### src/rtl/st_axi_ctrl.sv
`default_nettype none
// st_axi_ctrl: buffers EXU stores (st.b/st.h/st.w), formats byte lanes and strobes,
// and issues them in order as single-beat AXI writes over AW/W/B.
// Revision: 1.0
module st_axi_ctrl #(
  parameter int         DEPTH  = 2,
  parameter logic [3:0] AXI_ID = 4'd0
) (
  input  logic        clk,
  input  logic        resetn,
  input  logic        st_valid,
  output logic        st_ready,
  input  logic [31:0] st_addr,
  input  logic [31:0] st_data,
  input  logic [1:0]  st_size,
  output logic        st_misalign,
  output logic        awvalid,
  input  logic        awready,
  output logic [31:0] awaddr,
  output logic [2:0]  awsize,
  output logic [3:0]  awid,
  output logic        wvalid,
  input  logic        wready,
  output logic [31:0] wdata,
  output logic [3:0]  wstrb,
  output logic        wlast,
  input  logic        bvalid,
  output logic        bready,
  input  logic [1:0]  bresp,
  output logic        busy,
  output logic        err
);

  localparam int PW = $clog2(DEPTH);
  localparam int CW = $clog2(DEPTH + 1);

  localparam logic [1:0] S_IDLE = 2'd0;
  localparam logic [1:0] S_REQ  = 2'd1;
  localparam logic [1:0] S_RESP = 2'd2;

  logic [31:0] addr_mem [DEPTH];
  logic [31:0] data_mem [DEPTH];
  logic [3:0]  strb_mem [DEPTH];
  logic [1:0]  size_mem [DEPTH];

  logic [PW-1:0] wr_ptr_q, wr_ptr_d;
  logic [PW-1:0] rd_ptr_q, rd_ptr_d;
  logic [CW-1:0] count_q, count_d;
  logic          full_q, full_d;
  logic [1:0]    state_q, state_d;
  logic          awvalid_q, awvalid_d;
  logic          wvalid_q, wvalid_d;
  logic          misalign_q, misalign_d;
  logic          err_q, err_d;

  logic          accept;
  logic          misaligned;
  logic          push;
  logic          pop;
  logic          pending;
  logic [31:0]   fmt_data;
  logic [3:0]    fmt_strb;

  // Request decode and lane formatting; reserved size 11 counts as misaligned.
  always_comb begin
    accept     = st_valid & ~full_q;
    misaligned = 1'b0;
    fmt_data   = st_data;
    fmt_strb   = 4'b1111;
    case (st_size)
      2'b00: begin
        fmt_data = {4{st_data[7:0]}};
        fmt_strb = 4'b0001 << st_addr[1:0];
      end
      2'b01: begin
        misaligned = st_addr[0];
        fmt_data   = {2{st_data[15:0]}};
        fmt_strb   = 4'b0011 << st_addr[1:0];
      end
      2'b10: misaligned = |st_addr[1:0];
      default: misaligned = 1'b1;
    endcase
    push       = accept & ~misaligned;
    misalign_d = accept & misaligned;
  end

  always_comb begin
    pop      = (state_q == S_RESP) & bvalid;
    wr_ptr_d = push ? wr_ptr_q + PW'(1) : wr_ptr_q;
    rd_ptr_d = pop  ? rd_ptr_q + PW'(1) : rd_ptr_q;
    case ({push, pop})
      2'b10:   count_d = count_q + CW'(1);
      2'b01:   count_d = count_q - CW'(1);
      default: count_d = count_q;
    endcase
    full_d  = (count_d == CW'(DEPTH));
    // Another entry remains behind the head being retired, or one arrives now.
    pending = (count_q > CW'(1)) | push;
  end

  always_comb begin
    state_d   = state_q;
    awvalid_d = awvalid_q;
    wvalid_d  = wvalid_q;
    err_d     = err_q;
    case (state_q)
      S_IDLE: begin
        if ((count_q != '0) || push) begin
          state_d   = S_REQ;
          awvalid_d = 1'b1;
          wvalid_d  = 1'b1;
        end
      end
      S_REQ: begin
        awvalid_d = awvalid_q & ~awready;
        wvalid_d  = wvalid_q & ~wready;
        if (!awvalid_d && !wvalid_d) begin
          state_d = S_RESP;
        end
      end
      S_RESP: begin
        if (bvalid) begin
          if (bresp != 2'b00) begin
            err_d = 1'b1;
          end
          if (pending) begin
            state_d   = S_REQ;
            awvalid_d = 1'b1;
            wvalid_d  = 1'b1;
          end else begin
            state_d = S_IDLE;
          end
        end
      end
      default: state_d = S_IDLE;
    endcase
  end

  always_ff @(posedge clk) begin
    if (!resetn) begin
      wr_ptr_q   <= '0;
      rd_ptr_q   <= '0;
      count_q    <= '0;
      full_q     <= 1'b0;
      state_q    <= S_IDLE;
      awvalid_q  <= 1'b0;
      wvalid_q   <= 1'b0;
      misalign_q <= 1'b0;
      err_q      <= 1'b0;
    end else begin
      wr_ptr_q   <= wr_ptr_d;
      rd_ptr_q   <= rd_ptr_d;
      count_q    <= count_d;
      full_q     <= full_d;
      state_q    <= state_d;
      awvalid_q  <= awvalid_d;
      wvalid_q   <= wvalid_d;
      misalign_q <= misalign_d;
      err_q      <= err_d;
    end
  end

  // Storage needs no reset: entries are only read once count says they are valid.
  always_ff @(posedge clk) begin
    if (resetn && push) begin
      addr_mem[wr_ptr_q] <= st_addr;
      data_mem[wr_ptr_q] <= fmt_data;
      strb_mem[wr_ptr_q] <= fmt_strb;
      size_mem[wr_ptr_q] <= st_size;
    end
  end

  assign st_ready    = ~full_q;
  assign st_misalign = misalign_q;
  assign awvalid     = awvalid_q;
  assign awaddr      = addr_mem[rd_ptr_q];
  assign awsize      = {1'b0, size_mem[rd_ptr_q]};
  assign awid        = AXI_ID;
  assign wvalid      = wvalid_q;
  assign wdata       = data_mem[rd_ptr_q];
  assign wstrb       = strb_mem[rd_ptr_q];
  assign wlast       = wvalid_q;
  assign bready      = (state_q == S_RESP);
  assign busy        = (count_q != '0) | (state_q != S_IDLE);
  assign err         = err_q;

endmodule
`default_nettype wire

### config.mk
export PLATFORM = ihp-sg13g2
export DESIGN_NAME = st_axi_ctrl
export DESIGN_NICKNAME = d
export VERILOG_FILES = /design/src/rtl/st_axi_ctrl.sv
export SDC_FILE = /design/constraint.sdc
export NUM_CORES = 1
export LEC_CHECK = 0
export BUFFER_PORTS_ARGS = -buffer_cell sg13g2_buf_2
export CAP_MARGIN = 20
export CORE_MARGIN = 20
export CORE_UTILIZATION = 61
export CTS_BUF_LIST = sg13g2_buf_4 sg13g2_buf_8
export CTS_CLUSTER_SIZE = 5
export DETAILED_ROUTE_END_ITERATION = 8
export PLACE_DENSITY = 0.87
export SLEW_MARGIN = 20
export SYNTH_ARGS = -nofsm -noshare
export SYNTH_HDL_FRONTEND = slang
export SYNTH_SLANG_ARGS = --single-unit
### constraint.sdc
create_clock -name clk -period 2.9 [get_ports clk]
set_input_delay 0.29 -clock clk [delete_from_list [all_inputs] [get_ports clk]]
set_output_delay 0.29 -clock clk [all_outputs]
set_load 0.01 [all_outputs]
== Word level (Yosys, flattened, before mapping) ==
Memories as Yosys holds them, arrays and structs flattened. A register that Yosys moved wholly into a read port is not among the register bits.
Cells that the tools add are included.
Operators by class
  mux-type cells: 24
  shift-type cells: 2
  equality and inequality tests: 11
  bitwise logic cells: 12
  magnitude comparators: 1
  $add $sub $neg: 4
  reduce and logical (&&, ||, !) cells: 15
Operators with widths (count)
  one-hot mux 32 bit (2 select lines): 1
  two-way mux 1 bit: 14
  one-hot mux 1 bit (3 select lines): 3
  == test 2 bit (second input constant): 4
  one-hot mux 4 bit (2 select lines): 1
  bitwise AND 1 bit: 6
  == test 2 x 1 -> 1 bit (second input constant): 3
  two-way mux 2 bit: 3
  inequality test 2 bit (second input constant): 3
  one-hot mux 2 bit (3 select lines): 1
  AND reduction 3 bit: 2
  nonzero test 2 bit: 3
  logical NOT 2 bit: 2
  NOT 1 bit: 4
  one-hot mux 2 bit (2 select lines): 1
  AND reduction 4 bit: 1
  << shifter 1 x 2 -> 4 bit (first input constant): 1
  << shifter 2 x 2 -> 4 bit (first input constant): 1
  nonzero test 3 bit: 1
  adder 1 bit (second input constant): 2
  adder 2 x 1 -> 2 bit (second input constant): 1
  > comparator 2 x 1 -> 1 bit (second input constant): 1
  logical AND 1 bit: 2
  logical NOT 1 bit: 2
  5 further kinds: 6
Word-level totals
  memory bits (writable): 140
  memories kept: 4
  word-level logic and storage cells: 82
  output and inout bits: 83
  input port bits: 74
  bits in registers: 11
Memories
  addr_mem: depth 2, width 32, read ports 1, clocked after memory_dff 1, wr ports 1, line 41  | logic [31:0] addr_mem [DEPTH];
  data_mem: depth 2, width 32, read ports 1, clocked after memory_dff 1, wr ports 1, line 42  | logic [31:0] data_mem [DEPTH];
  strb_mem: depth 2, width 4, read ports 1, clocked after memory_dff 1, wr ports 1, line 43  | logic [3:0] strb_mem [DEPTH];
  size_mem: depth 2, width 2, read ports 1, clocked after memory_dff 1, wr ports 1, line 44  | logic [1:0] size_mem [DEPTH];

== Longest topological paths before layout ==
Gate-level depths: netlist (run 1).
  word-level depth: 8
  gate-level depth with buffers: 10
  mapped depth without buffers: 5

== Least setup slack after synthesis (run 1) ==
OpenSTA, ideal clock, no wires.
  path kind: input to register
  start point: input st_size[0]
  end point: memory data_mem[0][10]
  setup slack: 1566 ps
  arrival time: 1212 ps
  buffers on the path: 4
  cell stages on the path: 8
  setup time: 122 ps
  data required time: 2778 ps
  cells stage by stage: buf_4 or3_1 buf_4 a21o_1 nor3_1 buf_4 buf_8 mux2_1
On the way
  longest elaborated chain between the ends: 7
  elaborated cells on any way between the ends: 10
  those cells by class: eq/ne: 2; mux: 4; bitwise: 2; reduce/logical: 2
Ends and longest elaborated chain
  start, declared: line 15  | input logic [1:0] st_size,
  == test 2 bit (tied with other cells): line 70  | case (st_size)
  one-hot mux 1 bit (3 select lines): line 70
  NOT 1 bit: line 83  | push = accept & ~misaligned;
  bitwise AND 1 bit: line 83
  logical AND 1 bit: line 165  | if (resetn && push) begin
  two-way mux 1 bit: line 165
  two-way mux 1 bit (not written as such): line 167  | data_mem[wr_ptr_q] <= fmt_data;
  end, declared: line 42
Parallel ways exist; a longest one is shown, timed or not.

==> flow_summary.toml, run 1 <==
[synthesis]
syn_area_um2 = 13200
synth.distinct_cells = 30
synthCells = 590
yosys_most_used_dff = "dfrbpq_1"
synth_area_leader_cell = "dfrbpq_1"
seq_area_frac_synth_pct = 56.3
post_synth.cell_area_avg_um2 = 22.4
synth_top_area_share_pct = 56.3
synth_seq_cells = 152
yosysWarnings = 1
synthTopCellsByArea = "dfrbpq_1 56%, mux2_1 24%, o21ai_1 3.4%"

[timing]
fin_crit_ps = 1850
maxSlewViolCount = 0
max_freq_ghz = 0.539
rsz0062_at_grt = "false"
hold_viol = 0
setup_viol = 0
setup_ws_ps = 1050
drv_fanout = 1
relSlewSlack_pct = 86.1
period_share_pct = 63.9
final.setup.tns_ps = 0
skew_ps = 7.51
worstMarginPinSlew_ps = 349

[clocking]
cts_hold_buf = 0
cts_tree = "done"
path_clk_slew_ps = 20
cts_resized = 0
numCtsBuffers = 49
cts.path.max_buffers = 3
cts_setup_buffers = 0
clk_latency_ps = 310
clock-sinks = 152
htreeDepth = 5
cts_root_buffer = "buf_8"

[critical_path]
arrival_ps = 1560
crit_path_cell_trace = "buf_1 -> buf_1 -> buf_1 -> mux2_1 -> buf_2"
slowest_stage = "buf_1"
cp.required_ps = 2610
crit_path_end_kind = "output port"
worstSetupPathType = "reg2out"
path_max_fanout = 8
rrSetupSlack_ps = 1220
worst_path_most_repeated_cell = "buf_1"
cpPeakStageDelay_ps = 280
critPathLaunchType = "register"

[power_and_ir_drop]
power_switching_mw = 1.41
comb_power_share_pct = 17.3
leakage_nw = 413
switching_share_pct = 20.1
intPower_mw = 5.62
power_mw = 7.04
vdd_ir_drop_max_mv = 5.87
power.density_nw_per_um2 = 426
seqPwrFrac_pct = 55.7
p_clk_share_pct = 26.9

[floorplan]
dieArea_um2 = 35100
row_count = 38
fp.dieW_um = 187
initial_core_util_pct = 62.7
coreArea_um2 = 21100
io-pin-count = 157
die_h_um = 187
taps = 0

[grt]
grt_pass1_wl_um = 39500
use_metal4_pct = 0.139
top_usage_layer = "Metal2"
grtUsageTotal_pct = 9.78
antenna_found_initial = 0
grt_util_metal2_pct = 26.2
grtUsagemetal3_pct = 14.2
overflow = 0
grt_max_degree = 17
grt_pass1_vias = 5492

[routing]
drtAntennaViolNets = 0
wirelength_um = 25900
drc = 0
vias = 5198
drt-pass1-iter-count = 4
via_per_inst = 5.47
drt_iter0_markers = 259
wl_per_cell_um = 27.3

[placement]
place_ws_ps = 911
dp_hpwl_um = 20300
finalWeightedCongestion = 0.569
io_buffer_count = 151

[final_layout]
nFillCells = 836
final_common_cell = "mux2_1"
area_growth_pct = 24.7
final_nets = 1018
utilization_pct = 78.2
layout_common_cells = "173 x mux2_1, 152 x dfrbpq_1, 152 x tiehi, 152 x buf_2, 56 x nand2_1"
drive_gt1_share_pct = 21.3
antenna_cells = 0

[hold_path]
hp-class = "in2reg"

[run]
drv_cap = 0

[outcome]
violations = "max-fanout violations"
outcome = "complete, but fails checks"
synth_stat cells (2+ instances only):
cell	count
nand3_1	2
nand2_1	56
dfrbpq_1	152
xnor2_1	4
buf_1	27
nand3b_1	2
a21o_1	5
nor2_1	18
nand2b_1	14
buf_8	8
buf_4	12
inv_1	4
nor2b_1	14
mux2_1	173
buf_16	5
and2_1	2
a21oi_1	30
o21ai_1	49
and4_1	2
cells by family after synthesis:
family / share of synthesized area, %
simple gates: 7.02
mux: 23.7
other cells: 0.110
xor+xnor: 0.548
flops: 56.3
buf+inv: 6.17
compound gates: 6.19
path summary, 6_finish.rpt:
| path | from | to | cells after the start |
|---|---|---|---|
| hold reg to reg | data_mem[0][12] | data_mem[0][12] | 2 |
| setup reg to reg | full_q | addr_mem[0][25] | 6 |
| setup / recovery | register | awaddr[25] | 5 |
| hold / removal | st_addr[9] | addr_mem[0][9] | 2 |
registers in the layout, summed over array words and instances (netlist names), named ones only:
register	count
addr_mem	64
err	1
wr_ptr_q	1
full_q	1
rd_ptr_q	1
strb_mem	8
state_q	2
st_misalign	1
awvalid	1
size_mem	4
data_mem	64
count_q	2
wlast	1
cell type report:
class	instances	area [um^2]	share of cell area, %
sequential	152	7450	45.1
clock inverter	8	43.5	0.264
clock buffer	49	1160	7.00
tie	157	1140	6.90
timing repair buffer	201	1730	10.5
multi-input combinational	379	4960	30.1
inverter	4	21.8	0.132
metrics by stage:
step                cell area [um^2]  instances  hold slack (ps)
finish                         16500        950              188
global route                   16500        950              160
CTS                            16500        950              168
detailed placement             15300        893              277
global placement               15300        893              271
floorplan                      14400        745              262
power by group through the flow:
stage / clock [mW] / combinational [mW] / sequential (mW)
final: 1.90 / 1.22 / 3.92
after global routing: 2.00 / 1.34 / 3.97
after CTS: 1.91 / 1.24 / 3.93
after detailed placement: 0 / 1.22 / 3.95
after global placement: 0 / 1.18 / 3.91
after floorplan: 0 / 0.802 / 3.85
metal layers:
metal   wire length (um)  vias up
Metal4               644        2
Metal5                25        -
Metal2             14700     2376
Metal3             10600      104
Metal1                 -     2716
worst max-delay path, delay by kind of cell, from the launching register on:
kind,cells,cell delay (ps)
multiplexers,1,230
buffers and inverters,4,810
flip-flops,1,220
(Power assumes the default switching activity.)
==> run 2, diff against run 1 <==
--- a/config.mk
+++ b/config.mk
@@ -5,14 +5,15 @@
 export SDC_FILE = /design/constraint.sdc
 export NUM_CORES = 1
 export LEC_CHECK = 0
+export ABC_AREA = 1
 export BUFFER_PORTS_ARGS = -buffer_cell sg13g2_buf_2
 export CAP_MARGIN = 20
 export CORE_MARGIN = 20
-export CORE_UTILIZATION = 61
+export CORE_UTILIZATION = 57
 export CTS_BUF_LIST = sg13g2_buf_4 sg13g2_buf_8
 export CTS_CLUSTER_SIZE = 5
 export DETAILED_ROUTE_END_ITERATION = 8
-export PLACE_DENSITY = 0.87
+export PLACE_DENSITY = 0.82
 export SLEW_MARGIN = 20
 export SYNTH_ARGS = -nofsm -noshare
 export SYNTH_HDL_FRONTEND = slang
==> constraint.sdc (replaced) <==
create_clock -name clk -period 1.9 [get_ports clk]
set_input_delay 0.19 -clock clk [delete_from_list [all_inputs] [get_ports clk]]
set_output_delay 0.19 -clock clk [all_outputs]
set_load 0.01 [all_outputs]
==> run 2 against run 1 <==
The flow still finishes with violations (max-fanout violations); largest power group unchanged; final area up 1.9%; global-route usage decreased by 0.58 points; combinational power rose by 110%; synthesized cell count up 30%; largest cell class unchanged; critical path type unchanged.
==> flow_summary.toml, run 2 <==
[critical_path]
cpPeakStageDelay_ps = 270
crit_path_cell_trace = "buf_1 -> buf_1 -> mux2_1 -> buf_2"
worstSetupPathType = "reg2out"
path_max_fanout = 8
r2r-start = "full_q"
slowest_stage = "dfrbpq_1"
critPathLaunchType = "register"
worst_path_most_repeated_cell = "buf_1"
crit_path_end_kind = "output port"
arrival_ps = 1340
cp.required_ps = 1710

[routing]
drtAntennaViolNets = 0
drt_iter0_markers = 209
drc = 0
wl_per_cell_um = 21.9
vias = 5670
drt-pass1-iter-count = 6
via_per_inst = 4.93
wirelength_um = 25200

[synthesis]
synth.most_common_cell = "dfrbpq_1"
seq_area_frac_synth_pct = 55.7
synth_top_area_share_pct = 55.7
synth_area_leader_cell = "dfrbpq_1"
synthTopCellsByArea = "dfrbpq_1 56%, mux2_1 9.5%, nand2_1 6.5%"
synth.distinct_cells = 27
post_synth.cell_area_avg_um2 = 17.4
yosysWarnings = 1
synthCells = 767
synth_seq_cells = 152
yosys_most_used_dff = "dfrbpq_1"
syn_area_um2 = 13400
synth_common_cells = "152 x dfrbpq_1, 120 x nand2_1, 96 x o21ai_1"

[final_layout]
drive_gt1_share_pct = 18.7
top_regs = "addr_mem x64, data_mem x64, strb_mem x8"
area_growth_pct = 25.8
final_common_cell = "buf_2"
layout_common_cells = "155 x buf_2, 152 x dfrbpq_1, 152 x tiehi"
final_nets = 1217
antenna_cells = 0
nFillCells = 1010

[run]
drv_cap = 0

[clocking]
cts_tree = "done"
path_clk_slew_ps = 30
cts_resized = 0
cts_hold_buf = 0
clock-sinks = 152
htreeDepth = 5
cts_setup_buffers = 0
cts.path.max_buffers = 3
numCtsBuffers = 49
clk_latency_ps = 310
cts_root_buffer = "buf_8"

[placement]
dp_hpwl_um = 19900
finalWeightedCongestion = 0.547
io_buffer_count = 151

[timing]
fin_hold_ws_ps = 68.0
maxSlewViolCount = 0
setup_viol = 0
skew_ps = 8.37
period_share_pct = 80.3
relSlewSlack_pct = 90.0
max_freq_ghz = 0.655
rsz0062_at_grt = "false"
fin_crit_ps = 1530
final.setup.tns_ps = 0
drv_fanout = 1
hold_viol = 0
worstMarginPinSlew_ps = 252

[grt]
grt_max_degree = 17
grt_pass1_vias = 6030
antenna_found_initial = 0
overflow = 0
grt_pass1_wl_um = 39000
grtUsageTotal_pct = 9.20

[floorplan]
coreArea_um2 = 22500
die_h_um = 193
initial_core_util_pct = 59.4
dieArea_um2 = 37300
fp.dieW_um = 193
taps = 0
row_count = 39
io-pin-count = 157

[hold_path]
hp-class = "in2reg"
hold_start = "st_addr[20]"

[outcome]
violations = "max-fanout violations"
outcome = "complete, but fails checks"

[power_and_ir_drop]
power.density_nw_per_um2 = 725
leakage_nw = 463
vdd_ir_drop_max_mv = 25.1
run 2: path summary, 6_finish.rpt:
kind,endpoint,slack [ps],cells after the start
max,wdata[1],370,4
min,addr_mem[1][20],70,3
max reg2reg,addr_mem[0][10],450,8
min reg2reg,addr_mem[0][20],290,2
run 2: cells by family (layout without fill, tap and decap cells):
group	count (synthesis)	count (layout)	synth area share (%)
AO/OA/AOI/OAI	172	172	11.7
XOR/XNOR	2	2	0.217
buffers and inverters	143	370	10.1
flip-flops	152	152	55.7
multiplexers	70	70	9.50
other	2	157	0.109
AND/OR/NAND/NOR	226	226	12.7
run 2: power by group:
part           internal, mW  switching, mW
combinational          1.27           1.31
clock                  1.90          0.984
sequential             6.30          0.433
total                  9.47           2.73
run 2: per-stage QoR:
| step | instances | total power [mW] | util [%] | cell area, um^2 | setup slack (ps) |
|---|---|---|---|---|---|
| global placement | 1092 | 9.27 | 69.4 | 15600 | 364 |
| detailed placement | 1092 | 9.37 | 69.4 | 15600 | 285 |
| CTS | 1149 | 12.3 | 74.7 | 16800 | 344 |
| global route | 1149 | 12.8 | 74.7 | 16800 | 246 |
| finish | 1149 | 12.2 | 74.7 | 16800 | 374 |
| floorplan | 922 | 8.28 | - | 14500 | 791 |
run 2: layout make-up:
class | count | area (um^2) | share of cell area [%]
Tie cell | 157 | 1140 | 6.77
Clock inverter | 8 | 43.5 | 0.259
Clock buffer | 49 | 1160 | 6.87
Multi-Input combinational cell | 470 | 4560 | 27.1
Timing Repair Buffer | 221 | 1970 | 11.7
Sequential cell | 152 | 7450 | 44.3
Inverter | 92 | 508 | 3.02
run 2: metal layers:
layer	track usage [%]	wire length [um]	up-vias
Metal1	-	-	3204
Metal2	23.7	14200	2402
Metal3	14.0	10500	64
Metal4	0.121	475	0
Metal5	0	0	-
run 2: worst max-delay path, delay by kind of cell, from the launching register on:
family / cells / cell delay, ps
buffers and inverters: 3 / 550
muxes: 1 / 210
DFF: 1 / 270
==> run 3, diff against run 2 <==
==> constraint.sdc (replaced) <==
create_clock -name clk -period 1.45 [get_ports clk]
set_input_delay 0.145 -clock clk [delete_from_list [all_inputs] [get_ports clk]]
set_output_delay 0.145 -clock clk [all_outputs]
set_load 0.01 [all_outputs]
==> run 3 against run 2 <==
The run still ends with max-fanout violations unresolved; register-to-register slack got worse by 310 ps; utilization grew 0.73 points; largest power group unchanged; sequential share of layout area decreased by 0.42 points; critical path type unchanged; clock skew shrank 3.9 ps.
==> flow_summary.toml, run 3 (synthesis results as in run 2) <==
[grt]
antenna_found_initial = 0
grt_pass1_vias = 6193
overflow = 0
grtUsageTotal_pct = 9.49
grt_max_degree = 17
grt_pass1_wl_um = 40300

[final_layout]
nFillCells = 1006
antenna_cells = 0
drive_gt1_share_pct = 19.7
area_growth_pct = 27.0
instances_no_fill = 1163
top_regs = "addr_mem x64, data_mem x64, strb_mem x8"
final_nets = 1231
final_common_cell = "buf_2"
layout_common_cells = "162 x buf_2, 152 x tiehi, 151 x dfrbpq_1"

[clocking]
clock-sinks = 152
cts_root_buffer = "buf_8"
path_clk_slew_ps = 30
htreeDepth = 5
numCtsBuffers = 49
cts_tree = "done"
clk_latency_ps = 300
cts.path.max_buffers = 3

[timing]
skew_ps = 4.44
worstMarginPinSlew_ps = 248
fin_hold_ws_ps = 29.1
final.setup.tns_ps = 0
drv_fanout = 1
setup_ws_ps = 113
period_share_pct = 92.2
max_freq_ghz = 0.748
rsz0062_at_grt = "false"
maxSlewViolCount = 0
setup_viol = 0
relSlewSlack_pct = 90.1
fin_crit_ps = 1340
hold_viol = 0

[routing]
via_per_inst = 5.00
drt_iter0_markers = 249
wl_per_cell_um = 22.6
drt-pass1-iter-count = 4
wirelength_um = 26300
drtAntennaViolNets = 0
drc = 0
vias = 5818

[critical_path]
r2r-start = "full_q"
reg2reg_to = "data_mem[0][17]"
cp.depth = 5
critPathLaunchType = "register"
cpPeakStageDelay_ps = 240
slowest_stage = "dfrbpq_2"
worst_path_most_repeated_cell = "buf_2"
cp.required_ps = 1310
path_buf_inv = 4
rrSetupSlack_ps = 140
worstSetupPathType = "reg2out"
crit_family = "buffers and inverters"
path_max_fanout = 8
crit_path_cell_trace = "buf_8 -> buf_4 -> buf_2 -> mux2_1 -> buf_2"
crit_path_end_kind = "output port"
arrival_ps = 1190
reg2regPathDepth = 10

[floorplan]
row_count = 39
fp.dieW_um = 193
taps = 0
coreArea_um2 = 22500
die_h_um = 193
initial_core_util_pct = 59.4
io-pin-count = 157
dieArea_um2 = 37300

[outcome]
outcome = "complete, but fails checks"
violations = "max-fanout violations"

[power_and_ir_drop]
power.density_nw_per_um2 = 945
vdd_ir_drop_max_mv = 12.7
leakage_nw = 454

[placement]
dp_hpwl_um = 20800
io_buffer_count = 151
dp_cells = 1103
finalWeightedCongestion = 0.544
place_ws_ps = 57.6

[hold_path]
hold_start = "st_addr[19]"
hp-class = "in2reg"
hold_depth = 3
hold_end = "addr_mem[1][19]"

[run]
drv_cap = 0
## run 3: changes by cell type in the layout (fill, tap and decap cells not counted), sizes merged
| cell | previous run | this run |
|---|---|---|
| buf | 270 | 283 |
| dlygate4sd3 | 0 | 1 |
## run 3: per-layer routing
metal,vias up,wire length (um),part of all wire [%],global-route usage [%]
Metal5,-,24,0.091,0
Metal4,4,536,2.0,0
Metal3,83,10900,42,14.4
Metal2,2504,14800,56,24.7
Metal1,3227,-,-,-
## run 3: timing repair
| item | in CTS | in global routing |
|---|---|---|
| gates resized for setup | 1 | 3 |
| hold buffers | 0 | 1 |
| setup endpoints to repair | 8 | 14 |
| hold endpoints to repair | 0 | 1 |
| pin swaps | 0 | 1 |
| setup buffers | 0 | 2 |
## run 3: tightest hold or removal path: cells and delay by family
family / cells / cell delay (ps)
AOI/OAI and AO/OA: 1 / 50
buffers and inverters: 2 / 100
## run 3: metrics by stage
step | power (mW) | utilization (%) | area [um^2]
finish | 16.1 | 75.5 | 17000
global route | 16.8 | 75.5 | 17000
CTS | 16.1 | 75.3 | 16900
detailed placement | 12.3 | 70.0 | 15700
global placement | 12.2 | 69.9 | 15700
floorplan | 10.8 | - | 14500
## run 3: layout make-up
class                      count  area (um^2)  area share, %
clock buffer                  49         1160           6.80
sequential                   152         7450           43.9
inverter                      92          508           2.99
timing repair buffer         235         2130           12.5
multi-input combinational    470         4560           26.9
clock inverter                 8         43.5          0.256
tie                          157         1140           6.71
## run 3: power by group
group          switching [mW]  internal (mW)  total [mW]
Clock                    1.28           2.48        3.76
Combinational            1.74           1.69        3.43
Sequential              0.594           8.26        8.85
## run 3: how the worst max path moves through the flow
stage / end / from / slack, ps
3_3_place_gp: data_mem[1][1] / st_valid / 130
3_5_place_dp: data_mem[1][1] / st_addr[0] / 60
6_report: awaddr[1] / register / 110
4_1_cts: awaddr[1] / register / 10
5_1_grt: awaddr[1] / register / 30
2_1_floorplan: data_mem[0][7] / st_valid / 390
